--- config.mk ---
export PLATFORM = ihp-sg13g2
export DESIGN_NAME = fft_result_streamer
export DESIGN_NICKNAME = d
export VERILOG_FILES = /design/src/rtl/fft_result_streamer.sv
export SDC_FILE = /design/constraint.sdc
export NUM_CORES = 1
export LEC_CHECK = 0
export BUFFER_PORTS_ARGS = -buffer_cell sg13g2_buf_2
export CORE_MARGIN = 17
export CORE_UTILIZATION = 55
export CTS_BUF_LIST = sg13g2_buf_2
export CTS_CLUSTER_SIZE = 6
export DETAILED_ROUTE_END_ITERATION = 16
export PLACE_DENSITY_LB_ADDON = 0.3
export SETUP_SLACK_MARGIN = 0.05
export SLEW_MARGIN = 15
export SYNTH_ARGS = -nofsm -noshare
export SYNTH_HDL_FRONTEND = slang
export SYNTH_SLANG_ARGS = --single-unit
--- constraint.sdc ---
create_clock -name clk -period 8.8 [get_ports clk]
set_clock_uncertainty 0.1 [all_clocks]
set_input_delay 0.88 -clock clk [delete_from_list [all_inputs] [get_ports clk]]
set_output_delay 0.88 -clock clk [all_outputs]
set_load 0.02 [all_outputs]
--- src/rtl/fft_result_streamer.sv ---
// fft_result_streamer: captures 8-point FFT core results, streams one bin per handshake.
// Define FFT_STREAM_BITREV_EN to emit bins in bit-reversed order.
module fft_result_streamer #(
   parameter int LATENCY = 4,
   parameter int W       = 16
) (
   input  logic           clk,
   input  logic           reset,
   input  logic           frame_start,
   input  logic [8*W-1:0] y_r_flat,
   input  logic [8*W-1:0] y_i_flat,
   input  logic           out_ready,
   input  logic           clr_overrun,
   output logic           out_valid,
   output logic [W-1:0]   out_r,
   output logic [W-1:0]   out_i,
   output logic [2:0]     out_idx,
   output logic           out_last,
   output logic           busy,
   output logic           overrun
);
   typedef enum logic {IDLE, SEND} state_t;

   state_t           state, state_n;
   logic [LATENCY-1:0] tok;
   logic [8*W-1:0]   buf_r, buf_i;
   logic [2:0]       pos, pos_n, bin_n;
   logic [W-1:0]     r_n, i_n;
   logic             tok_out, hs, done, cap, drop;

   assign tok_out   = tok[LATENCY-1];
   assign out_valid = (state == SEND);
   assign busy      = (state == SEND);
   assign hs        = out_valid & out_ready;
   assign done      = hs & out_last;
   assign cap       = tok_out & ((state == IDLE) | done);
   assign drop      = tok_out & ~cap;

   always_comb begin
      state_n = state;
      pos_n   = pos;
      if (cap) begin
         state_n = SEND;
         pos_n   = 3'd0;
      end else if (done) begin
         state_n = IDLE;
      end else if (hs) begin
         pos_n = pos + 3'd1;
      end
`ifdef FFT_STREAM_BITREV_EN
      bin_n = {pos_n[0], pos_n[1], pos_n[2]};
`else
      bin_n = pos_n;
`endif
      r_n = '0;
      i_n = '0;
      for (int k = 0; k < 8; k++) begin
         if (bin_n == 3'(k)) begin
            r_n = buf_r[k*W +: W];
            i_n = buf_i[k*W +: W];
         end
      end
      // a fresh capture bypasses the buffer so bin 0 is presented with no bubble
      if (cap) begin
         r_n = y_r_flat[W-1:0];
         i_n = y_i_flat[W-1:0];
      end
      if (state_n == IDLE) begin
         r_n = '0;
         i_n = '0;
      end
   end

   always_ff @(posedge clk or posedge reset) begin
      if (reset) begin
         state    <= IDLE;
         tok      <= '0;
         pos      <= '0;
         buf_r    <= '0;
         buf_i    <= '0;
         out_r    <= '0;
         out_i    <= '0;
         out_idx  <= '0;
         out_last <= 1'b0;
         overrun  <= 1'b0;
      end else begin
         state    <= state_n;
         tok      <= LATENCY'({tok, frame_start});
         pos      <= pos_n;
         if (cap) begin
            buf_r <= y_r_flat;
            buf_i <= y_i_flat;
         end
         out_r    <= r_n;
         out_i    <= i_n;
         out_idx  <= (state_n == SEND) ? bin_n : 3'd0;
         out_last <= (state_n == SEND) && (bin_n == 3'd7);
         if (drop)
            overrun <= 1'b1;
         else if (clr_overrun)
            overrun <= 1'b0;
      end
   end
endmodule

Word-level counts from Yosys, hierarchy flattened
Cells that the tools add are included.
{"block": "classes", "bitwise_logic": 7, "muxes": 28, "eq_ne": 7, "n_addsub": 1, "n_reduce_logical": 3}
{"cell": "16-bit 2-to-1 mux", "count": 20}
{"cell": "3-bit == test (second input constant)", "count": 4}
{"cell": "3-bit 2-to-1 mux", "count": 4}
{"cell": "3-bit by 2-bit == test with 1-bit output (second input constant)", "count": 2}
{"cell": "1-bit bitwise AND", "count": 4}
{"cell": "1-bit 2-to-1 mux", "count": 4}
{"cell": "3-bit by 1-bit adder with 3-bit output (second input constant)", "count": 1}
{"cell": "3-bit by 1-bit == test with 1-bit output (second input constant)", "count": 1}
{"cell": "3-bit zero test", "count": 1}
{"cell": "1-bit NOT", "count": 2}
{"cell": "2-bit nonzero test", "count": 1}
{"cell": "1-bit logical AND", "count": 1}
{"cell": "1-bit OR", "count": 1}
{"block": "totals", "word_cells": 56, "inputBits": 261, "regBits": 301, "out_inout_bits": 39}

Depth between registers and ports, before layout
Gate-level depths: netlist of run 1.
{"block": "depth", "ltp_word": 16, "mapped_depth": 12, "mapped_depth_nobuf": 8}

Least setup slack after synthesis of run 1
Ideal clock, no wire load.
{"block": "synth_path", "path_kind": "input to register", "start": "in out_ready", "end": "reg out_r[5]", "required_ns": 8.568, "path_slack_ns": 6.596, "setup_ns": 0.132, "t_arrival_ns": 1.972, "path_stages": 8, "path_cell_list": "buf_8 > nand3b_1 > nor2_2 > xnor2_1 > buf_8 > mux2_1 > a221oi_1 > a22oi_1"}
{"block": "synth_via", "elab_chain_len": 16}
{"element": "from (decl)", "line": "12", "source": "input logic out_ready,"}
{"element": "1-bit bitwise AND *", "line": "34", "source": "assign hs = out_valid & out_ready;"}
{"element": "1-bit bitwise AND", "line": "35", "source": "assign done = hs & out_last;"}
{"element": "1-bit OR", "line": "36", "source": "assign cap = tok_out & ((state == IDLE) | done);"}
{"element": "1-bit bitwise AND", "line": "36"}
{"element": "3-bit 2-to-1 mux", "line": "42", "source": "if (cap) begin"}
{"element": "3-bit zero test", "line": "58", "source": "if (bin_n == 3'(k)) begin"}
{"element": "16-bit 2-to-1 mux (8 in series)", "line": "58"}
{"element": "16-bit 2-to-1 mux", "line": "64", "source": "if (cap) begin"}
{"element": "16-bit 2-to-1 mux *", "line": "68", "source": "if (state_n == IDLE) begin"}
{"element": "named net r_n[5]", "line": "28", "source": "logic [W-1:0] r_n, i_n;"}
{"element": "to (signal assigned)", "line": "94", "source": "out_r <= r_n;"}
{"element": "to (decl)", "line": "15", "source": "output logic [W-1:0] out_r,"}
The timed path passes the listed nets; every way through them passes the cells marked *.
A chain may end at the register's enable or synchronous reset.

Final worst setup path of run 1
{"block": "layout_path", "start": "in out_ready", "end": "reg buf_i[126]"}
{"block": "layout_via", "elab_chain_len": 4}
{"element": "1-bit bitwise AND", "line": "34"}
{"element": "1-bit bitwise AND", "line": "35"}
{"element": "1-bit OR", "line": "36"}
{"element": "1-bit bitwise AND", "line": "36"}
{"element": "to (signal assigned)", "line": "92", "source": "buf_i <= y_i_flat;"}
{"element": "to (decl)", "line": "26", "source": "logic [8*W-1:0] buf_r, buf_i;"}
Every way passes these cells.

==> key figures, run 1 <==
Finish
  – Area Overhead vs Synth: 16.3%
  – Post-route insts no fill: between 1000 and 1500
  – Filler cells: 2065
  – Most common cell after layout, fill and taps aside: buf_2
  – Diodes inserted: 0
  – Most frequent cells in the layout: buf_2 (396), mux2_1 (303), dfrbpq_1 (301)
  – Area of the multi-input gates: approximately 8600 sq um
  – Cell area after layout: between 20000 and 30000 sq um
  – Final core occ: 64.7%
  – Share of layout cells above drive strength 1: 27.7%
  – Reg area: around 15000 sq um
  – NumNets Final: 1698

Logic synthesis
  – Ys flop type: dfrbpq_1
  – Top post-synthesis cells by area: dfrbpq_1 (61%), mux2_1 (23%), a22oi_1 (2.8%), a221oi_1 (2.7%), nand2_1 (1.5%)
  – Sequential-to-total area share from yosys stat: 60.7%
  – Synth Warn #: 1
  – Gate Count Post-Synth: 988
  – Cell taking the most area after synthesis: dfrbpq_1
  – Per-instance average area after synthesis: 24.6 sq um
  – Top-area cell type share of the netlist area: about 61%
  – Seq cells post-synth: ~300
  – Mapped Area: around 24000 sq um
  – Net Count, Synth: about 1200
  – Library cells used by synthesis: 33

Timing
  – Final Cycle Share: 31.2%
  – PnR worst setup slack: 6.05 ns
  – RSZ-0062 raised after global routing: false
  – Hold Fails Final Rpt: 0
  – Pins over their fanout limit: 1
  – Setup TNS: 0 ns
  – Rel. slew slack: 66.9%
  – Setup violators final: 0
  – Max Freq: 364 MHz
  – Slew @ Worst Pin: 0.830 ns
  – Final Max Tran Viols: 0
  – Worst hold slack: approximately 0.098 ns
  – Clock period minus final worst setup slack: about 2.7 ns

Worst setup path
  – Worst EP arrival: 3.01 ns
  – Reg2reg start: out_last
  – R2R Path End: buf_i[126]
  – Reg2reg setup slack: around 6.3 ns
  – Worst setup path category: input port to flop
  – Max incr delay on CP: roughly 0.24 ns
  – CP max-delay cell: a21o_1
  – CP dominant cell by count: buf_1
  – R2R depth: 10
  – Crit. End Element: flop
  – Crit Path Max Fanout: 8
  – Startpoint type of the worst setup path: input port
  – Critical Path RT: just over 9 ns
  – Worst path cell trace: buf_2, nand2_1, a21o_1, buf_1, buf_1, buf_1, buf_1, buf_1, buf_1, buf_1, mux2_1

Min path
  – Min-Delay Path Class: flop to flop
  – Worst Hold Launch: tok[1]
  – Hold depth: 0
  – Hold worst-path end: tok[2]

Place
  – DP Wirelength: 43200 microns
  – Place WS: roughly 5.6 ns
  – Gpl congestion: about 0.55
  – Post-DP Area: 27200 sq um
  – Cells after DPL: around 1400
  – PortBufs: approximately 300

Floorplanning
  – Die ar.: ~60000 sq um
  – Die width: between 200 and 250 microns
  – Core Box Area: 43600 sq um
  – Chip height: 244 microns
  – Rows: 55
  – Num ports: 300
  – Starting Density: 55.7%
  – Well Taps: 0

Drt
  – Routed wl Metal3: 25600 microns
  – Detailed-route DRC error count: 0
  – Vias: 9392
  – Highest metal used: Metal5
  – Drt wl/cell: around 36 microns
  – Detailed Route Iter0 Violations: ~570
  – Drt via density: 6.35
  – ANT nets after route: 0
  – Metal4 WL: 1280 microns
  – WL Metal2: between 20000 and 30000 microns
  – Detailed-router iteration count before antenna repair: 4
  – Routed WL: 54000 microns

GRT
  – Largest net degree at the start of global routing: 17
  – All-Layer GR Usage: 11.7%
  – Total grt overflow: 0
  – Global-route wire length before repair: 78100 microns
  – Vias in the first global route: 10300
  – Initial antenna violation count: 0

Pwr
  – Clk network pwr share: 11.3%
  – Worst vdd ir: 3.57 mV
  – Switching pwr: about 1.2 mW
  – Sw Ratio: roughly 25%
  – Leakage Power: 1150 nW
  – Power, Total: 5.02 mW
  – Cell internal pwr: around 3.8 mW
  – Power Density: 178 nW/um^2
  – Sequential power share: 59.9%
  – Logic pwr share: 28.8%

CTS
  – Clk buf depth: 3
  – Postcts setup bufs: 0
  – TritonCTS clock tree: built
  – Clock-pin slew on the worst setup and hold paths: 0.06 ns
  – CTS sink count: 301
  – CTS resizes: 0
  – Post-CTS Hold Buffers: 0
  – Root buf cell: buf_2
  – CTS buffer count: 85
  – Clk Latency, worst-skew pair: about 0.50 ns
  – Htree depth: 4

Outcome
  – Failing checks: max-fanout violations
  – Status: finished with violations

Flow run
  – Max_cap viols: 0
per-layer routing:
metal   up-vias  track usage, %
Metal5        -               0
Metal4        4           0.286
Metal3      189            20.0
Metal2     4410            27.3
Metal1     4789               -
flip-flops by register name, indices dropped and copies added (netlist names):
signal,cells
out_last,1
tok,4
buf_i,128
out_idx,3
buf_r,128
busy,1
out_r,16
out_i,16
pos,3
overrun,1
critical path, delay by kind of cell:
| kind | cells | cell delay, ns |
|---|---|---|
| buffers and inverters | 8 | 1.64 |
| AO/OA/AOI/OAI | 1 | 0.24 |
| multiplexers | 1 | 0.21 |
| AND/OR/NAND/NOR | 1 | 0.07 |
cells in the mapped netlist (7+ instances only):
cell,n
a21o_1,27
a21oi_1,25
a221oi_1,45
a22oi_1,63
and2_1,15
buf_1,44
buf_2,16
buf_4,10
dfrbpq_1,301
inv_1,10
mux2_1,303
nand2_1,49
nand2b_1,7
nor2_1,14
nor2b_1,8
o21ai_1,10
final cells by class:
cell class                 instances  share of cell area, %
multi-input combinational        597                   30.5
sequential                       301                   52.2
timing repair buffer             440                   13.2
clock inverter                    33                  0.649
inverter                          12                  0.257
clock buffer                      97                   3.12
cell families after synthesis:
kind of cell           after synthesis  synth area share (%)
AND/OR/NAND/NOR                    116                  4.02
XOR/XNOR                             2                 0.120
buffers and inverters               90                  3.77
AO/OA/AOI/OAI                      171                  8.29
flip-flops                         301                  60.7
multiplexers                       308                  23.1
how the worst max path moves through the flow:
stage	end	slack, ns	cells after the start	start
global placement	buf_i[78]	5.71	11	out_ready
detailed placement	buf_i[126]	5.59	11	out_ready
CTS	buf_i[126]	6.09	11	out_ready
floorplan	buf_i[0]	2.54	1	reset
global route	buf_i[78]	5.99	11	out_ready
finish	buf_i[126]	6.05	11	out_ready
power groups by stage:
stage	combinational [mW]	clock, mW	sequential (mW)
after floorplan	1.05	0	3.04
after global placement	1.41	0	3.03
after detailed placement	1.45	0	3.04
after CTS	1.46	0.558	3.01
after global routing	1.58	0.617	3.06
final	1.45	0.565	3.01
No activity file was read; power rests on OpenSTA's default activity.
==> inputs of run 2 (changes only) <==
clock period = 2.65 ns   (was 8.8 ns; I/O delays follow)
==> key figures, run 2 (synthesis gave the netlist of run 1 again) <==
Pwr
  – Switching pwr: roughly 4.3 mW
  – Clk network pwr share: 11.1%
  – Power, Total: 17.1 mW
  – Power Density: roughly 530 nW/um^2
  – Leakage Power: 995 nW
  – Sequential power share: 58.9%
  – Logic pwr share: 30.0%
  – Worst vdd ir: around 9 mV
  – Sw Ratio: 25.3%
  – Cell internal pwr: 12.8 mW

Timing
  – RSZ-0062 raised after global routing: false
  – Slew @ Worst Pin: around 0.7 ns
  – Rel. slew slack: between 70% and 80%
  – Max Freq: 441 MHz
  – Setup violators final: 0
  – PnR worst setup slack: 0.381 ns
  – Pins over their fanout limit: 1
  – Clock period minus final worst setup slack: roughly 2.3 ns
  – Setup TNS: 0 ns
  – Final Cycle Share: 85.6%
  – Final Max Tran Viols: 0
  – Hold Fails Final Rpt: 0

Drt
  – Routed wl Metal3: 27400 microns
  – WL Metal2: 32000 microns
  – Detailed Route Iter0 Violations: 893
  – Drt wl/cell: between 30 and 40 microns
  – Detailed-route DRC error count: 0
  – Routed WL: 63000 microns
  – Highest metal used: Metal5
  – Drt via density: approximately 6.3
  – Metal4 WL: 3500 microns
  – ANT nets after route: 0
  – Vias: 11000
  – Detailed-router iteration count before antenna repair: 5

CTS
  – CTS resizes: 0
  – Clk buf depth: 3
  – CTS sink count: 301
  – Postcts setup bufs: 0
  – CTS buffer count: 84
  – Htree depth: 4
  – Clock-pin slew on the worst setup and hold paths: approximately 0.060 ns
  – Clk Latency, worst-skew pair: 0.49 ns
  – TritonCTS clock tree: built
  – Root buf cell: buf_2

Floorplanning
  – Num ports: 300
  – Chip height: 244 microns
  – Die ar.: just under 60000 sq um
  – Core Box Area: between 40000 and 50000 sq um
  – Rows: 55
  – Die width: 244 microns
  – Well Taps: 0
  – Starting Density: 55.7%

Finish
  – Diodes inserted: 0
  – Area Overhead vs Synth: 34.3%
  – NumNets Final: 1965
  – Regs by FF count: buf_i (128), buf_r (128)
  – Share of layout cells above drive strength 1: 24.2%
  – Most common cell after layout, fill and taps aside: buf_2
  – Most frequent cells in the layout: buf_2 (404), mux2_1 (303), dfrbpq_1 (301)

Outcome
  – Failing checks: max-fanout violations
  – Status: finished with violations

GRT
  – Initial antenna violation count: 0
  – Total grt overflow: 0
  – Global-route wire length before repair: around 90000 microns
  – Vias in the first global route: 11800
  – All-Layer GR Usage: a little over an eighth
  – Largest net degree at the start of global routing: 17

Worst setup path
  – Crit Path Max Fanout: 8
  – Crit path capture: out_i[14]
  – Startpoint type of the worst setup path: flop
  – Worst EP arrival: 2.50 ns
  – Crit. End Element: flop
  – CP startpoint: busy
  – Reg2reg setup slack: 0.38 ns
  – R2R Path End: out_i[14]
  – Worst setup path category: flop to flop
  – Reg2reg start: busy
  – Critical Path RT: about 2.9 ns
  – R2R depth: 9

Min path
  – Min-Delay Path Class: flop to flop

Place
  – DP Wirelength: 44000 microns
  – PortBufs: roughly 300
  – Gpl congestion: 0.558
  – Place WS: slightly below 0.5 ns

Flow run
  – Max_cap viols: 0
run 2: worst max-delay path, stage by stage (launching register included):
cell      delay, ns
dfrbpq_1       0.22
buf_1          0.15
nand3b_1       0.25
and2_1         0.17
nor3_1         0.35
buf_1          0.26
buf_1          0.22
a21o_1         0.18
a221oi_1       0.08
a22oi_1        0.12
run 2: worst min-delay path by stage:
| stage | start | endpoint | slack (ns) | cells past startpoint |
|---|---|---|---|---|
| 2_1_floorplan | tok[0] | tok[1] | 0.08 | 0 |
| 3_3_place_gp | tok[0] | tok[1] | 0.09 | 0 |
| 3_5_place_dp | tok[2] | tok[3] | 0.09 | 0 |
| 4_1_cts | out_ready | out_idx[0] | 0.008 | 5 |
| 5_1_grt | frame_start | tok[0] | 0.08 | 2 |
| 6_report | tok[2] | tok[3] | 0.11 | 0 |
run 2: per-stage QoR:
stage,util [%],cells,instance area [sq um],hold slack [ns]
finish,74.8,1750,32600,0.112
detailed placement,62.6,1358,27300,0.0880
global route,74.8,1750,32600,0.0810
CTS,74.7,1749,32600,0.00767
floorplan,-,988,24300,0.0836
global placement,62.6,1358,27300,0.0857
run 2: final cells by class:
| cell class | count | area (sq um) |
|---|---|---|
| Multi-Input combinational cell | 597 | 8620 |
| Timing Repair Buffer | 708 | 8090 |
| Fill cell | 1659 | 11000 |
| Inverter | 12 | 78.0 |
| Clock buffer | 97 | 880 |
| Sequential cell | 301 | 14700 |
| Clock inverter | 35 | 198 |
run 2: power by group through the flow:
stage               registers [mW]  clock network, mW  logic, mW
global route                  10.2               2.07       5.53
detailed placement            10.2                  0       4.75
finish                        10.1               1.91       5.14
global placement              10.2                  0       4.64
floorplan                     9.98                  0       3.48
CTS                           10.1               1.85       5.02
run 2: routing by layer:
layer	global-route usage, %	vias to the layer above
Metal1	-	5318
Metal2	33.9	5256
Metal3	21.2	419
Metal4	0.901	2
Metal5	0	-
run 2: repair_timing:
item                                    4_1_cts  5_1_grt
endpoints found under the setup margin        0        0
hold buffers                                259        1
hold endpoints to repair                    291        2
==> inputs of run 3 (changes only) <==
clock period = 2.1 ns   (was 2.65 ns; I/O delays follow)
==> key figures, run 3 (synthesis gave the netlist of run 1 again) <==
Drt
  – Drt via density: 6.29
  – Detailed-router iteration count before antenna repair: 4
  – ANT nets after route: 0
  – Vias: 11100
  – Drt wl/cell: 36.3 microns
  – Routed WL: ~64000 microns
  – Detailed-route DRC error count: 0
  – Detailed Route Iter0 Violations: between 800 and 900

Worst setup path
  – Worst EP arrival: 2.21 ns
  – Reg2reg setup slack: 0.17 ns
  – Crit Path Max Fanout: 8
  – Critical Path RT: 2.38 ns
  – Crit. End Element: flop
  – Worst setup path category: flop to flop
  – Startpoint type of the worst setup path: flop

Finish
  – Most common cell after layout, fill and taps aside: buf_2
  – Regs by FF count: buf_i (128), buf_r (128)
  – Area Overhead vs Synth: 34.8%
  – Reg area: about 15000 sq um
  – Most frequent cells in the layout: buf_2 (413), mux2_1 (303), dfrbpq_1 (301)
  – Diodes inserted: 0
  – Area of the multi-input gates: 8620 sq um
  – Filler cells: 1611
  – NumNets Final: 1982
  – Share of layout cells above drive strength 1: approximately a quarter

Min path
  – Min-Delay Path Class: input port to asynchronous set/reset pin

GRT
  – Total grt overflow: 0
  – Largest net degree at the start of global routing: 17
  – Vias in the first global route: between 10000 and 15000
  – Global-route wire length before repair: 92600 microns
  – Initial antenna violation count: 0
  – All-Layer GR Usage: 13.9%

Timing
  – Max Freq: 518 MHz
  – Slew @ Worst Pin: 0.469 ns
  – RSZ-0062 raised after global routing: false
  – Setup violators final: 0
  – Pins over their fanout limit: 1
  – Rel. slew slack: about four fifths
  – PnR worst setup slack: between 0.15 and 0.2 ns
  – Clock period minus final worst setup slack: 1.93 ns
  – Final Cycle Share: about nine tenths
  – Final Max Tran Viols: 0
  – Setup TNS: 0 ns
  – Hold Fails Final Rpt: 0

Outcome
  – Failing checks: max-fanout violations
  – Status: finished with violations

Place
  – Place WS: 0.201 ns
  – PortBufs: around 300
  – DP Wirelength: around 44000 microns
  – Gpl congestion: 0.555

CTS
  – CTS sink count: 301
  – Root buf cell: buf_2
  – Clk Latency, worst-skew pair: about 0.5 ns
  – TritonCTS clock tree: built
  – Clock-pin slew on the worst setup and hold paths: 0.07 ns
  – Clk buf depth: 3
  – CTS buffer count: 85
  – Htree depth: 4

Flow run
  – Max_cap viols: 0

Pwr
  – Leakage Power: 997 nW
  – Power Density: approximately 670 nW/um^2
  – Worst vdd ir: 8.73 mV

Floorplanning
  – Num ports: 300
  – Well Taps: 0
  – Die width: 244 microns
  – Core Box Area: ~44000 sq um
  – Starting Density: 55.7%
  – Die ar.: 59600 sq um
  – Chip height: about 240 microns
  – Rows: 55
[run 3: power breakdown]
| part | internal (mW) | switching [mW] |
|---|---|---|
| registers | 11.7 | 1.08 |
| logic | 3.57 | 3.04 |
| clock network | 0.962 | 1.48 |
| total | 16.2 | 5.60 |
[run 3: repair_timing]
| item | CTS | global route |
|---|---|---|
| resized for setup | 0 | 0 |
| hold endpoints to repair | 293 | 0 |
| setup buffers | 0 | 4 |
| setup endpoints to repair | 0 | 1 |
| hold buffers | 259 | 0 |
[run 3: metal layers]
layer   track usage (%)  vias to the layer above  wire length (microns)
Metal1                -                     5375                      -
Metal2             34.3                     5326                  32700
Metal3             21.5                      418                  28000
Metal4             1.19                        0                   3460
Metal5                0                        -                      0
[run 3: worst paths after layout]
path	startpoint	endpoint	depth (start not counted)
max in group asynchronous	reset	buf_r[37]	5
worst max-delay path	out_last	buf_i[27]	7
worst min-delay path	reset	buf_i[106]	3
worst max register to register	out_last	buf_i[27]	7
min in group clk	frame_start	tok[0]	2
worst min register to register	tok[0]	tok[1]	0
[run 3: through the flow]
step	cells	util (%)	hold WS [ns]	power, mW	area [sq um]
floorplan	988	-	0.0836	17.0	24300
global placement	1371	62.8	0.0856	18.7	27400
detailed placement	1371	62.8	0.0905	18.9	27400
CTS	1765	75.0	0.0434	21.5	32700
global route	1769	75.0	0.0186	22.7	32700
finish	1769	75.0	0.0680	21.8	32700
[run 3: cell type report]
class	count	area share (%)
inverter	12	0.238
clock buffer	97	2.69
multi-input combinational	597	26.3
clock inverter	38	0.660
sequential	301	45.1
timing repair buffer	724	25.0
[run 3: worst max-delay path: stages (launching register included)]
cell and delay, ns:
dfrbpq_1 0.26, nand2_1 0.09, a21o_1 0.26, buf_2 0.18
buf_2 0.16, buf_1 0.25, buf_1 0.27, mux2_1 0.22
